File: config.mk
export PLATFORM = ihp-sg13g2
export DESIGN_NAME = sm83_alu_flags_flat
export DESIGN_NICKNAME = d
export VERILOG_FILES = /design/src/rtl/sm83_alu_flags_if.sv /design/src/rtl/sm83_alu_flags.sv /design/src/flat_wrapper.sv
export SDC_FILE = /design/constraint.sdc
export NUM_CORES = 1
export LEC_CHECK = 0
export BUFFER_PORTS_ARGS = -buffer_cell sg13g2_buf_2
export CAP_MARGIN = 40
export CORE_AREA = 20 20 83 86
export CTS_BUF_LIST = sg13g2_buf_16
export CTS_CLUSTER_SIZE = 5
export DETAILED_ROUTE_END_ITERATION = 16
export DIE_AREA = 0 0 103 106
export SETUP_SLACK_MARGIN = 0.05
export SYNTH_ARGS = -nofsm -noshare
export SYNTH_HDL_FRONTEND = slang
export SYNTH_SLANG_ARGS = --single-unit
File: constraint.sdc
create_clock -name clk -period 0.9 [get_ports clk]
set_clock_uncertainty 0.1 [all_clocks]
set_input_delay 0.135 -clock clk [delete_from_list [all_inputs] [get_ports clk]]
set_output_delay 0.135 -clock clk [all_outputs]
set_load 0.01 [all_outputs]
File: src/rtl/sm83_alu_flags_if.sv
// Flag-unit bus: ALU status in, flag select/enable controls, flag values out.
// The controller side owns the master modport; the flag register block is the slave.
interface sm83_alu_flags_if;
  logic       alu_zero;
  logic       alu_carry;
  logic       alu_half_carry;
  logic       shift_out;
  logic       daa_carry_out;
  logic       n_in;
  logic [1:0] z_sel;
  logic [1:0] h_sel;
  logic [2:0] c_sel;
  logic       n_we;
  logic       pri_we;
  logic [1:0] cin_sel;
  logic       flags_load;
  logic [7:0] db_in;
  logic [7:0] flags_db;
  logic       zero;
  logic       carry;
  logic       daa_carry;
  logic       flag_n;
  logic       pri_carry;
  logic       alu_carry_in;

  modport master (
    output alu_zero, alu_carry, alu_half_carry, shift_out, daa_carry_out, n_in,
           z_sel, h_sel, c_sel, n_we, pri_we, cin_sel, flags_load, db_in,
    input  flags_db, zero, carry, daa_carry, flag_n, pri_carry, alu_carry_in
  );

  modport slave (
    input  alu_zero, alu_carry, alu_half_carry, shift_out, daa_carry_out, n_in,
           z_sel, h_sel, c_sel, n_we, pri_we, cin_sel, flags_load, db_in,
    output flags_db, zero, carry, daa_carry, flag_n, pri_carry, alu_carry_in
  );
endinterface

File: src/rtl/sm83_alu_flags.sv
// SM83 flag registers Z/N/H/C plus the primary carry buffer P feeding the ALU carry-in.
// Flag outputs come straight from flops; only flags_db and alu_carry_in are combinational.
module sm83_alu_flags (
  input logic              clk,
  input logic              reset,
  sm83_alu_flags_if.slave  bus
);
  logic z_q, n_q, h_q, c_q, p_q;
  logic z_d, n_d, h_d, c_d, p_d;

  always_comb begin
    z_d = z_q;
    h_d = h_q;
    c_d = c_q;
    n_d = n_q;
    p_d = bus.pri_we ? bus.alu_carry : p_q;

    unique case (bus.z_sel)
      2'd0:    z_d = bus.alu_zero;
      2'd1:    z_d = 1'b0;
      2'd2:    z_d = 1'b1;
      default: z_d = z_q;
    endcase

    unique case (bus.h_sel)
      2'd0:    h_d = bus.alu_half_carry;
      2'd1:    h_d = 1'b0;
      2'd2:    h_d = 1'b1;
      default: h_d = h_q;
    endcase

    // DAA can only raise C, never drop it
    case (bus.c_sel)
      3'd0:    c_d = bus.alu_carry;
      3'd1:    c_d = bus.shift_out;
      3'd2:    c_d = c_q | bus.daa_carry_out;
      3'd3:    c_d = ~c_q;
      3'd4:    c_d = 1'b1;
      default: c_d = c_q;
    endcase

    if (bus.n_we) n_d = bus.n_in;

    // POP AF overrides every per-flag select; P is not part of AF
    if (bus.flags_load) begin
      z_d = bus.db_in[7];
      n_d = bus.db_in[6];
      h_d = bus.db_in[5];
      c_d = bus.db_in[4];
    end
  end

  always_ff @(posedge clk or posedge reset) begin
    if (reset) begin
      z_q <= 1'b0;
      n_q <= 1'b0;
      h_q <= 1'b0;
      c_q <= 1'b0;
      p_q <= 1'b0;
    end else begin
      z_q <= z_d;
      n_q <= n_d;
      h_q <= h_d;
      c_q <= c_d;
      p_q <= p_d;
    end
  end

  // Carry-in reads registered C/P so CCF with cin_sel=C sees the pre-edge value
  always_comb begin
    unique case (bus.cin_sel)
      2'd0:    bus.alu_carry_in = 1'b0;
      2'd1:    bus.alu_carry_in = 1'b1;
      2'd2:    bus.alu_carry_in = c_q;
      default: bus.alu_carry_in = p_q;
    endcase
  end

  assign bus.flags_db  = {z_q, n_q, h_q, c_q, 4'b0000};
  assign bus.zero      = z_q;
  assign bus.carry     = c_q;
  assign bus.daa_carry = h_q;
  assign bus.flag_n    = n_q;
  assign bus.pri_carry = p_q;
endmodule

File: src/flat_wrapper.sv
// flat-port wrapper written by rule: the top's interface ports become plain ports
module sm83_alu_flags_flat 
  (clk, reset, bus_alu_zero, bus_alu_carry, bus_alu_half_carry, bus_shift_out, bus_daa_carry_out, bus_n_in, bus_z_sel, bus_h_sel, bus_c_sel, bus_n_we, bus_pri_we, bus_cin_sel, bus_flags_load, bus_db_in, bus_flags_db, bus_zero, bus_carry, bus_daa_carry, bus_flag_n, bus_pri_carry, bus_alu_carry_in);
  sm83_alu_flags_if bus_i ();
  input logic clk;
  input logic reset;
  input wire logic [$bits(bus_i.alu_zero)-1:0] bus_alu_zero;
  input wire logic [$bits(bus_i.alu_carry)-1:0] bus_alu_carry;
  input wire logic [$bits(bus_i.alu_half_carry)-1:0] bus_alu_half_carry;
  input wire logic [$bits(bus_i.shift_out)-1:0] bus_shift_out;
  input wire logic [$bits(bus_i.daa_carry_out)-1:0] bus_daa_carry_out;
  input wire logic [$bits(bus_i.n_in)-1:0] bus_n_in;
  input wire logic [$bits(bus_i.z_sel)-1:0] bus_z_sel;
  input wire logic [$bits(bus_i.h_sel)-1:0] bus_h_sel;
  input wire logic [$bits(bus_i.c_sel)-1:0] bus_c_sel;
  input wire logic [$bits(bus_i.n_we)-1:0] bus_n_we;
  input wire logic [$bits(bus_i.pri_we)-1:0] bus_pri_we;
  input wire logic [$bits(bus_i.cin_sel)-1:0] bus_cin_sel;
  input wire logic [$bits(bus_i.flags_load)-1:0] bus_flags_load;
  input wire logic [$bits(bus_i.db_in)-1:0] bus_db_in;
  output wire logic [$bits(bus_i.flags_db)-1:0] bus_flags_db;
  output wire logic [$bits(bus_i.zero)-1:0] bus_zero;
  output wire logic [$bits(bus_i.carry)-1:0] bus_carry;
  output wire logic [$bits(bus_i.daa_carry)-1:0] bus_daa_carry;
  output wire logic [$bits(bus_i.flag_n)-1:0] bus_flag_n;
  output wire logic [$bits(bus_i.pri_carry)-1:0] bus_pri_carry;
  output wire logic [$bits(bus_i.alu_carry_in)-1:0] bus_alu_carry_in;
  assign bus_i.alu_zero = bus_alu_zero;
  assign bus_i.alu_carry = bus_alu_carry;
  assign bus_i.alu_half_carry = bus_alu_half_carry;
  assign bus_i.shift_out = bus_shift_out;
  assign bus_i.daa_carry_out = bus_daa_carry_out;
  assign bus_i.n_in = bus_n_in;
  assign bus_i.z_sel = bus_z_sel;
  assign bus_i.h_sel = bus_h_sel;
  assign bus_i.c_sel = bus_c_sel;
  assign bus_i.n_we = bus_n_we;
  assign bus_i.pri_we = bus_pri_we;
  assign bus_i.cin_sel = bus_cin_sel;
  assign bus_i.flags_load = bus_flags_load;
  assign bus_i.db_in = bus_db_in;
  assign bus_flags_db = bus_i.flags_db;
  assign bus_zero = bus_i.zero;
  assign bus_carry = bus_i.carry;
  assign bus_daa_carry = bus_i.daa_carry;
  assign bus_flag_n = bus_i.flag_n;
  assign bus_pri_carry = bus_i.pri_carry;
  assign bus_alu_carry_in = bus_i.alu_carry_in;
  sm83_alu_flags u_core (.clk(clk), .reset(reset), .bus(bus_i));
endmodule
==> qor.txt, run 1 <==
GP Congestion = 0.576
Share of the yosys chip area belonging to registers = 0.404
Register-to-register setup slack = 0.08 ns
Number of detailed-routing iterations run before antenna repair = 4
VDD IR max = 7.19 mV
Largest family of logic cells by synthesized area = simple AND/OR/NAND/NOR gates
Area of the die = 10900 um^2
Kind of start point of the critical path = flop
Worst Tran Pin Value = 0.151 ns
Number of fill cells in the layout = 267
Library cell contributing the largest single delay on the critical path = sg13g2_dfrbpq_2
Initial standard-cell utilization of the core = 0.161
Static Leak = 177 nW
Total number of H-tree levels = 1
Hold depth = 3
Height of the chip = 106 um
R2R depth = 3
Unrepaired setup endpoints after global routing = yes
Number of well taps = 0
Placement Rows = 16
CTS Sinks = 5
Destination of the worst hold path = u_core.bus.daa_carry$_DFFE_PP0P_
Mapped Avg Cell Area = 13.8 um^2
Number of buffers and inverters on the critical path = 2
Number of synthesis warnings = 1
Crit path cell chain = buf_8, a21oi_2, nor2b_1, buf_2
GRT Resource Usage Total = 0.0266
Worst min-delay path startpoint = bus_db_in[5]
Setup TNS = 0 ns
Global-route wire length before repair = 2.92 mm
Synth-to-Final Area Change = 75.4%
Total Nets Final = 109
Post-synthesis cell area = 606 um^2
Area of combinational cells with multiple inputs = 265 um^2
Min Clock Period, post-route = 0.825 ns
Complex-gate fraction of the synthesized area = 0.129
Diode insertion count for antenna repair = 0
Horizontal die dimension = 103 um
Routed length per instance = 25.5 um
Largest net degree at the start of global routing = 7
Class of the most critical setup path = reg2out
Slew margin rel. = 0.940
Clock slew seen by the registers of the worst setup and hold paths = 0.02 ns
Via count of the first global-routing pass = 390
Antenna violations before repair = 0
Final standard cell area without fillers = 1060 um^2
Start point of the critical path = u_core.bus.carry$_DFFE_PP0P_
Standard cell area after detailed placement = 875 um^2
Remaining antenna violation count after routing = 0
DRC violations left = 0
TritonCTS clock tree = built
Synth Register Bits = 5
Predominant post-synthesis flop cell = sg13g2_dfrbpq_1
Simple-Gate Fraction of Synth Area = 0.207
Register cell area after layout = 247 um^2
Half-perimeter wire length of the detailed placement result = 1.82 mm
PortBufs = 33
Aggregate global routing overflow = 0
Max-slew violation count = 0
Proportion of synthesized area in mux cells = 0.0928
Setup violators final = 0
Max-fanout violation count = 0
Fraction of synthesized cell area taken by the top area cell type = 0.404
Largest driver fanout on the critical path = 3
Largest delay contributor family on the critical path = flip-flops
Buffer levels on the longest clock path = 2
Clock latency on the worst-skew pair = 0.12 ns
CP required = 0.66 ns
Critical register-to-register path endpoint = u_core.bus.carry$_DFFE_PP0P_
Routed Wire Length = 2.04 mm
Root Buffer = sg13g2_buf_16
Power per cell area = 1000 nW/um^2
Type of the worst min-delay path = in2reg
Data arrival time at the worst-slack endpoint = 0.59 ns
Number of hold buffers added after CTS = 0
Final cycle utilization of the critical path = 0.917
Total vias in the final route = 373
I/O Pins = 42
Count of maximum capacitance violations = 0
Count of cell types in the netlist = 17
Run status = completed
Ratio of routed vias to standard cells = 4.66
Startpoint of the lowest-slack register-to-register path = u_core.bus.carry$_DFFE_PP0P_
Setup crit end kind = output pin
XOR/XNOR Fraction of Synth Area = 0
Fmax = 1.21 GHz
Slowest Stage Delay on Critical Path = 0.20 ns
Clock buffer count from CTS = 3
Share of layout cells above drive strength 1 = 0.513
Iteration-0 DRC count of the detailed router = 2
Library cell occupying the most area in the post-synthesis netlist = sg13g2_dfrbpq_1
Area contributors post-synth = sg13g2_dfrbpq_1 (40%), sg13g2_buf_1 (9.6%), sg13g2_o21ai_1 (7.5%), sg13g2_mux4_1 (6.3%), sg13g2_nor2b_1 (6.0%)
Count of endpoints failing hold in the final timing report = 0
Syn Inst Count = 44
Core Area = 3770 um^2
==> worst reg2reg max path: stages (launching register included) <==
cell	delay [ns]
sg13g2_dfrbpq_2	0.20
sg13g2_buf_2	0.08
sg13g2_mux4_1	0.19
sg13g2_a221oi_1	0.11
==> cell usage after synthesis (2+ instances only) <==
cell             n
sg13g2_buf_1     8
sg13g2_dfrbpq_1  5
sg13g2_inv_1     5
sg13g2_o21ai_1   5
sg13g2_nor2b_1   4
sg13g2_nand2_1   3
sg13g2_a21oi_1   2
sg13g2_nand2b_1  2
sg13g2_nor2_1    2
==> through the flow <==
step                cells   util  power [mW]  hold slack (ns)  worst slack, ns
floorplan              47      -       0.392            0.134           0.0815
global placement       73  0.232       0.458            0.203           0.0972
detailed placement     73  0.232       0.462            0.205           0.0848
CTS                    78  0.276        1.07           0.0818           0.0559
global route           80  0.282        1.10           0.0907           0.0227
finish                 80  0.282        1.06           0.0841           0.0749
==> layer usage <==
| metal | up-vias | routed length [um] | global-route usage |
|---|---|---|---|
| Metal3 | 4 | 1000 | 0.0471 |
| Metal4 | 0 | 8 | 0 |
| Metal1 | 208 | - | - |
| Metal5 | - | 0 | 0 |
| Metal2 | 161 | 1030 | 0.0611 |
==> what timing repair did <==
| item | 4_1_cts | 5_1_grt |
|---|---|---|
| resized for setup | 3 | 2 |
| setup endpoints to repair | 1 | 2 |
| pin swaps | 0 | 2 |
| setup buffers | 1 | 2 |
| cloned | 0 | 0 |
==> cell usage in the layout (no fill, tap or decap) <==
master	count
sg13g2_a21oi_1	1
sg13g2_nor2b_1	4
sg13g2_buf_16	3
sg13g2_dfrbpq_2	1
sg13g2_buf_1	3
sg13g2_nor4_1	1
sg13g2_tielo	4
sg13g2_a221oi_1	1
sg13g2_nand2b_1	2
sg13g2_buf_2	34
sg13g2_buf_8	1
sg13g2_mux2_1	1
sg13g2_nand3b_1	1
sg13g2_inv_1	6
sg13g2_nor2_1	2
sg13g2_a21oi_2	1
sg13g2_mux4_1	1
sg13g2_nor2_2	1
sg13g2_dfrbpq_1	4
sg13g2_nand2_1	3
sg13g2_o21ai_1	5
==> layout make-up <==
cell class,count,area share
clock buffer,3,0.128
timing repair buffer,38,0.333
sequential,5,0.232
inverter,5,0.0256
clock inverter,1,0.00512
tie,4,0.0273
multi-input combinational,24,0.249
==> registers in the layout, indices dropped and copies added, names as in the netlist <==
name and flops:
u_core.bus.daa_carry 1, u_core.bus.flag_n 1, u_core.bus.pri_carry 1, u_core.bus.zero 1
u_core.bus.carry 1
==> power breakdown <==
part | internal, mW | switching (mW)
clock network | 0.486 | 0.0994
logic | 0.0849 | 0.0600
registers | 0.321 | 0.0112
total | 0.893 | 0.171
==> cell families after synthesis <==
kind of cell           count (synthesis)
muxes                                  2
other                                  1
AOI/OAI and AO/OA                      8
and+or+nand+nor                       14
DFF                                    5
buffers and inverters                 14
==> worst max-delay path by stage <==
stage / to / depth (start not counted)
global route: bus_alu_carry_in / 4
floorplan: u_core.bus.carry$_DFFE_PP0P_ / 3
CTS: bus_alu_carry_in / 4
global placement: u_core.bus.carry$_DFFE_PP0P_ / 3
finish: bus_alu_carry_in / 4
detailed placement: u_core.bus.carry$_DFFE_PP0P_ / 3
Power figures use the tool's default switching activity.
==> inputs of run 2 (changes only) <==
- BUFFER_PORTS_ARGS: -buffer_cell sg13g2_buf_2 -> -buffer_cell sg13g2_buf_1
- clock period: 0.9 -> 0.8 ns (I/O delays scaled with it)
==> run 2 against run 1 <==
Net effect:
- first-iteration DRC count grew to 6.5 times the previous value
- via count shrank 6.2%
- utilization shrank 1.3 points
- sequential share of layout area grew 1.3 points
- wire length shrank 6.3%
- final cell count shrank 1.3%
- total power grew 11%
- clock-buffer cell count is the same
- global-route usage shrank 0.087 points
- worst hold slack lost 0.018 ns
- critical path type unchanged
- flip-flop and latch count is the same
==> qor.txt, run 2 (synthesis results as in run 1) <==
Final standard cell area without fillers = 1010 um^2 (-4.8%)
Routed length per instance = 24.2 um (-5.1%)
Most frequent cells in the layout = sg13g2_buf_1 (33), sg13g2_inv_1 (6), sg13g2_o21ai_1 (5)
Library cell contributing the largest single delay on the critical path = sg13g2_dfrbpq_2
Slew margin rel. = 0.943 (+0.00353)
Standard cell area after detailed placement = 818 um^2 (-6.4%)
Worst min-delay path startpoint = bus_db_in[5]
Power per cell area = 1160 nW/um^2 (+16%)
CTS Sinks = 5 (unchanged)
Core Area = 3770 um^2 (unchanged)
GP Congestion = 0.559 (-2.9%)
Root Buffer = sg13g2_buf_16
Diode insertion count for antenna repair = 0 (unchanged)
Horizontal die dimension = 103 um (unchanged)
Remaining antenna violation count after routing = 0 (unchanged)
Largest delay contributor family on the critical path = flip-flops
Count of maximum capacitance violations = 0 (unchanged)
Startpoint of the lowest-slack register-to-register path = u_core.bus.carry$_DFFE_PP0P_
Sum of internal, switching and leakage power = 1.18 mW (+11%)
Final cycle utilization of the critical path = 0.998
Half-perimeter wire length of the detailed placement result = 1.76 mm (-3.2%)
Initial standard-cell utilization of the core = 0.161 (unchanged)
GRT Resource Usage Total = 0.0257 (-0.000867)
Global-route wire length before repair = 2.87 mm (-2.0%)
Unrepaired setup endpoints after global routing = yes
Fmax = 1.25 GHz
Kind of start point of the critical path = flop
Clock slew seen by the registers of the worst setup and hold paths = 0.02 ns (about the same)
Synth-to-Final Area Change = 67.1%
PortBufs = 33 (unchanged)
Number of hold buffers added after CTS = 0 (unchanged)
Register-to-register setup slack = 0.03 ns (-0.05 ns)
Number of buffers and inverters on the critical path = 2 (unchanged)
Number of well taps = 0 (unchanged)
Class of the most critical setup path = reg2out
Aggregate global routing overflow = 0 (unchanged)
Fraction of the core area covered by cells at the end of the flow = 0.268 (-0.0135)
I/O Pins = 42 (unchanged)
R2R depth = 3 (unchanged)
Setup violators final = 0 (unchanged)
Max-slew violation count = 0 (unchanged)
Total number of H-tree levels = 1 (unchanged)
VDD IR max = 2.45 mV (-66%)
CP required = 0.58 ns (-0.08 ns)
Clock latency on the worst-skew pair = 0.12 ns (about the same)
Number of detailed-routing iterations run before antenna repair = 3 (-1)
Total Nets Final = 108 (-0.92%)
Iteration-0 DRC count of the detailed router = 13 (+11)
Area of the die = 10900 um^2 (unchanged)
Worst Tran Pin Value = 0.142 ns (-0.00886 ns)
Setup crit end kind = output pin
Most common library cell in the layout ignoring fill and taps = sg13g2_buf_1
Height of the chip = 106 um (unchanged)
Buffer levels on the longest clock path = 2 (unchanged)
Hold depth = 3 (unchanged)
Ratio of routed vias to standard cells = 4.43 (-5.0%)
Critical register-to-register path endpoint = u_core.bus.carry$_DFFE_PP0P_
Destination of the worst hold path = u_core.bus.daa_carry$_DFFE_PP0P_
Via count of the first global-routing pass = 395 (+1.3%)
TritonCTS clock tree = built
Setup TNS = 0 ns (unchanged)
Slowest Stage Delay on Critical Path = 0.20 ns (about the same)
Routed Wire Length = 1.91 mm (-6.3%)
Clock buffer count from CTS = 3 (unchanged)
Antenna violations before repair = 0 (unchanged)
Placement Rows = 16 (unchanged)
Largest net degree at the start of global routing = 7 (unchanged)
Crit path cell chain = buf_8, a21oi_2, nor2b_1, buf_2
Largest driver fanout on the critical path = 3 (unchanged)
DRC violations left = 0 (unchanged)
Count of endpoints failing hold in the final timing report = 0 (unchanged)
Total vias in the final route = 350 (-6.2%)
Min Clock Period, post-route = 0.799 ns
Type of the worst min-delay path = in2reg
Data arrival time at the worst-slack endpoint = 0.58 ns (about the same)
Static Leak = 177 nW (-0.11%)
Number of fill cells in the layout = 273 (+2.2%)
Max-fanout violation count = 0 (unchanged)
Run status = completed
Share of layout cells above drive strength 1 = 0.152 (-0.361)
run 2: power breakdown:
group / internal (mW) / switching [mW] / total (mW)
Sequential: 0.363 / 0.0108 / 0.374
Combinational: 0.0759 / 0.0663 / 0.142
Clock: 0.547 / 0.112 / 0.659
Total: 0.986 / 0.189 / 1.18
run 2: layout make-up:
class                   count  area [um^2]  share of cell area
inverters                   5         27.2              0.0269
flip-flops and latches      5          249               0.246
clock inverters             1         5.44             0.00538
tie cells                   4         29.0              0.0287
repair buffers             37          290               0.287
multi-input cells          24          276               0.272
clock buffers               3          136               0.134
run 2: per-layer routing:
| layer | share of wire | GRT usage | routed length [um] | vias to the layer above |
|---|---|---|---|---|
| Metal1 | - | - | - | 206 |
| Metal2 | 0.56 | 0.0639 | 1080 | 142 |
| Metal3 | 0.43 | 0.0421 | 826 | 2 |
| Metal4 | 0.0031 | 0 | 6 | 0 |
| Metal5 | 0 | 0 | 0 | - |
run 2: through the flow:
step / worst slack (ns) / cells / hold WS [ns]
6_report: 0.00135 / 79 / 0.0658
3_3_place_gp: 0.0260 / 73 / 0.184
2_1_floorplan: 0.0446 / 47 / 0.119
3_5_place_dp: 0.0122 / 73 / 0.190
5_1_grt: -0.0546 / 79 / 0.0746
4_1_cts: -0.0127 / 79 / 0.0665
run 2: worst max path at each step:
stage / from / end / slack (ns) / cells after the start
2_1_floorplan: u_core.bus.carry$_DFFE_PP0P_ / u_core.bus.carry$_DFFE_PP0P_ / 0.04 / 3
3_3_place_gp: bus_c_sel[0] / u_core.bus.carry$_DFFE_PP0P_ / 0.03 / 3
3_5_place_dp: bus_c_sel[0] / u_core.bus.carry$_DFFE_PP0P_ / 0.01 / 3
4_1_cts: u_core.bus.carry$_DFFE_PP0P_ / bus_alu_carry_in / -0.01 / 4
5_1_grt: u_core.bus.carry$_DFFE_PP0P_ / bus_alu_carry_in / -0.05 / 4
6_report: u_core.bus.carry$_DFFE_PP0P_ / bus_alu_carry_in / 0.001 / 4
run 2: timing repair:
action | in CTS | in global routing
setup buffers | 2 | 0
resized for setup | 6 | 1
pin swaps | 1 | 0
endpoints found under the setup margin | 2 | 4
run 2: worst min-delay path: stages:
cell	delay, ns
sg13g2_buf_1	0.05
sg13g2_nand2_1	0.04
sg13g2_o21ai_1	0.04
==> inputs of run 3 (changes only) <==
--- a/config.mk
+++ b/config.mk
@@ -13,4 +13,5 @@
 export DETAILED_ROUTE_END_ITERATION = 16
 export DIE_AREA = 0 0 103 106
+export HOLD_SLACK_MARGIN = 0.06
 export SETUP_SLACK_MARGIN = 0.05
 export SYNTH_ARGS = -nofsm -noshare
==> constraint.sdc (replaced) <==
create_clock -name clk -period 0.8 [get_ports clk]
set_clock_uncertainty 0.1 [all_clocks]
set_input_delay 0.12 -clock clk [delete_from_list [all_inputs] [get_ports clk]]
set_output_delay 0.12 -clock clk [all_outputs]
set_load 0.05 [all_outputs]
==> run 3 against run 2 <==
Net effect:
- the run now ends with setup timing unresolved
- sequential power is 2% higher
- utilization is 0.48 points lower
- flip-flop and latch count stayed put
- clock power is 0.6% higher
- total power is 7.3% higher
- wire length is 4.8% higher
- fmax is 0.31% lower
- sequential share of layout area is 1.0 points higher
- global-route usage is 0.21 points higher
- via count is 0.86% lower
- clock-buffer cell count stayed put
- worst setup slack worse by 0.0025 ns
- largest power group unchanged
==> qor.txt, run 3 (synthesis results as in run 1) <==
Synth-to-Final Area Change = 64.1%
Routed length per instance = 26.0 um (+7.5%)
Largest driver fanout on the critical path = 3 (unchanged)
Most common library cell in the layout ignoring fill and taps = sg13g2_buf_1
Final cycle utilization of the critical path = 1.00 (+0.00307)
Library cell contributing the largest single delay on the critical path = sg13g2_dfrbpq_2
Worst min-delay path startpoint = bus_db_in[7]
Clock latency on the worst-skew pair = 0.12 ns (about the same)
Min Clock Period, post-route = 0.801 ns (+0.00245 ns)
GP Congestion = 0.569 (+1.9%)
Horizontal die dimension = 103 um (unchanged)
Unrepaired setup endpoints after global routing = yes
CP required = 0.58 ns (about the same)
Total vias in the final route = 347 (-0.86%)
Critical register-to-register path endpoint = u_core.bus.carry$_DFFE_PP0P_
Clock slew seen by the registers of the worst setup and hold paths = 0.02 ns (about the same)
Final standard cell area without fillers = 994 um^2 (-1.8%)
Kind of start point of the critical path = flop
Share of layout cells above drive strength 1 = 0.182 (+0.0299)
Non-Filler Instances = 77 (-2.5%)
Core Area = 3770 um^2 (unchanged)
Aggregate global routing overflow = 0 (unchanged)
GRT Resource Usage Total = 0.0278 (+0.00212)
Clock buffer count from CTS = 3 (unchanged)
Setup crit end kind = output pin
Routed Wire Length = 2.00 mm (+4.8%)
Startpoint of the lowest-slack register-to-register path = u_core.bus.carry$_DFFE_PP0P_
Data arrival time at the worst-slack endpoint = 0.58 ns (about the same)
Failing checks = setup timing
Power per cell area = 1270 nW/um^2 (+9.3%)
Register-to-register setup slack = -0.001 ns (-0.03 ns)
Total Nets Final = 106 (-1.9%)
Diode insertion count for antenna repair = 0 (unchanged)
Number of detailed-routing iterations run before antenna repair = 2 (-1)
Fmax = 1.25 GHz (-0.31%)
Count of maximum capacitance violations = 0 (unchanged)
Largest net degree at the start of global routing = 7 (unchanged)
Crit path cell chain = nand3b_1, nor2b_2, buf_8
I/O Pins = 42 (unchanged)
Standard cell area after detailed placement = 838 um^2 (+2.4%)
Max-slew violation count = 0 (unchanged)
Height of the chip = 106 um (unchanged)
Buffer levels on the longest clock path = 2 (unchanged)
Slowest Stage Delay on Critical Path = 0.18 ns (-0.02 ns)
Area of the die = 10900 um^2 (unchanged)
Root Buffer = sg13g2_buf_16
Number of fill cells in the layout = 279 (+2.2%)
Total number of H-tree levels = 1 (unchanged)
Via count of the first global-routing pass = 395 (unchanged)
TritonCTS clock tree = built
Number of hold buffers added after CTS = 0 (unchanged)
Class of the most critical setup path = reg2out
CTS Sinks = 5 (unchanged)
Type of the worst min-delay path = in2reg
VDD IR max = 14.8 mV (+500%)
Post-placement cell count = 72 (-1.4%)
Destination of the worst hold path = u_core.bus.zero$_DFFE_PP0P_
Worst setup margin = -0.00111 ns (-0.00245 ns)
Most frequent cells in the layout = sg13g2_buf_1 (32), sg13g2_inv_1 (6), sg13g2_o21ai_1 (5), sg13g2_dfrbpq_2 (5), sg13g2_tielo (4)
Hold depth = 3 (unchanged)
Count of endpoints failing hold in the final timing report = 0 (unchanged)
Initial standard-cell utilization of the core = 0.161 (unchanged)
Fraction of the core area covered by cells at the end of the flow = 0.263 (-0.00481)
Iteration-0 DRC count of the detailed router = 10 (-3)
Placement Rows = 16 (unchanged)
Run status = finished, violations left
Slew margin rel. = 0.911 (-0.0326)
Setup TNS = -0.00111 ns (-0.00111 ns)
Setup violators final = 1 (+1)
Ratio of routed vias to standard cells = 4.51 (+1.7%)
Number of well taps = 0 (unchanged)
Remaining antenna violation count after routing = 0 (unchanged)
Max-fanout violation count = 0 (unchanged)
Global-route wire length before repair = 2.97 mm (+3.8%)
Antenna violations before repair = 0 (unchanged)
DRC violations left = 0 (unchanged)
PortBufs = 33 (unchanged)
Static Leak = 177 nW (+0.19%)
Dpl ws = 0.00802 ns (-0.00413 ns)
Half-perimeter wire length of the detailed placement result = 1.82 mm (+3.7%)
Worst Tran Pin Value = 0.224 ns (+0.0817 ns)
R2R depth = 3 (unchanged)
[run 3: cell types whose count changed in the layout (fill, tap and decap cells not counted)]
cell | before | now
sg13g2_buf_1 | 33 | 32
sg13g2_buf_2 | 3 | 2
sg13g2_nor2b_2 | 0 | 1
sg13g2_dfrbpq_1 | 3 | 0
sg13g2_dfrbpq_2 | 2 | 5
sg13g2_nor2b_1 | 4 | 3
sg13g2_nor4_2 | 1 | 0
sg13g2_nor4_1 | 0 | 1
[run 3: cell type report]
class / instances / area [um^2] / share of cell area
clock buffers: 3 / 136 / 0.137
clock inverters: 1 / 5.44 / 0.00547
inverters: 5 / 27.2 / 0.0274
multi-input cells: 24 / 269 / 0.270
flip-flops and latches: 5 / 254 / 0.255
tie cells: 4 / 29.0 / 0.0292
repair buffers: 35 / 274 / 0.276
[run 3: through the flow]
stage          total power [mW]  hold WS [ns]
2_1_floorplan             0.535         0.119
3_3_place_gp              0.592         0.184
3_5_place_dp              0.598         0.187
4_1_cts                    1.27        0.0611
5_1_grt                    1.30        0.0795
6_report                   1.26        0.0668
[run 3: per-layer routing]
| metal | wire (um) | up-vias | track usage |
|---|---|---|---|
| Metal4 | 2 | 0 | 0 |
| Metal3 | 908 | 2 | 0.0458 |
| Metal2 | 1090 | 144 | 0.0690 |
| Metal1 | - | 201 | - |
| Metal5 | 0 | - | 0 |
[run 3: critical path: cells and delay by family, from the launching register on]
family,cells,cell delay (ns)
simple gates,2,0.19
flops,1,0.18
buf+inv,1,0.10
[run 3: worst max path at each step]
stage	from	endpoint	slack, ns	depth (start not counted)
after floorplan	u_core.bus.carry$_DFFE_PP0P_	u_core.bus.carry$_DFFE_PP0P_	-0.03	3
after global placement	bus_c_sel[0]	u_core.bus.carry$_DFFE_PP0P_	0.02	3
after detailed placement	bus_c_sel[0]	u_core.bus.carry$_DFFE_PP0P_	0.008	3
after CTS	u_core.bus.pri_carry$_DFFE_PP0P_	bus_alu_carry_in	-0.01	3
after global routing	u_core.bus.carry$_DFFE_PP0P_	u_core.bus.carry$_DFFE_PP0P_	-0.06	3
final	u_core.bus.pri_carry$_DFFE_PP0P_	bus_alu_carry_in	-0.001	3
[run 3: timing repair]
item                                    in CTS  in global routing
setup buffers                                1                  0
endpoints found under the setup margin       4                  5
resized for setup                            1                  1
cloned                                       0                  0
[run 3: power breakdown]
group,internal [mW],switching [mW]
Sequential,0.368,0.0127
Clock,0.547,0.116
Combinational,0.0721,0.146
Total,0.987,0.274
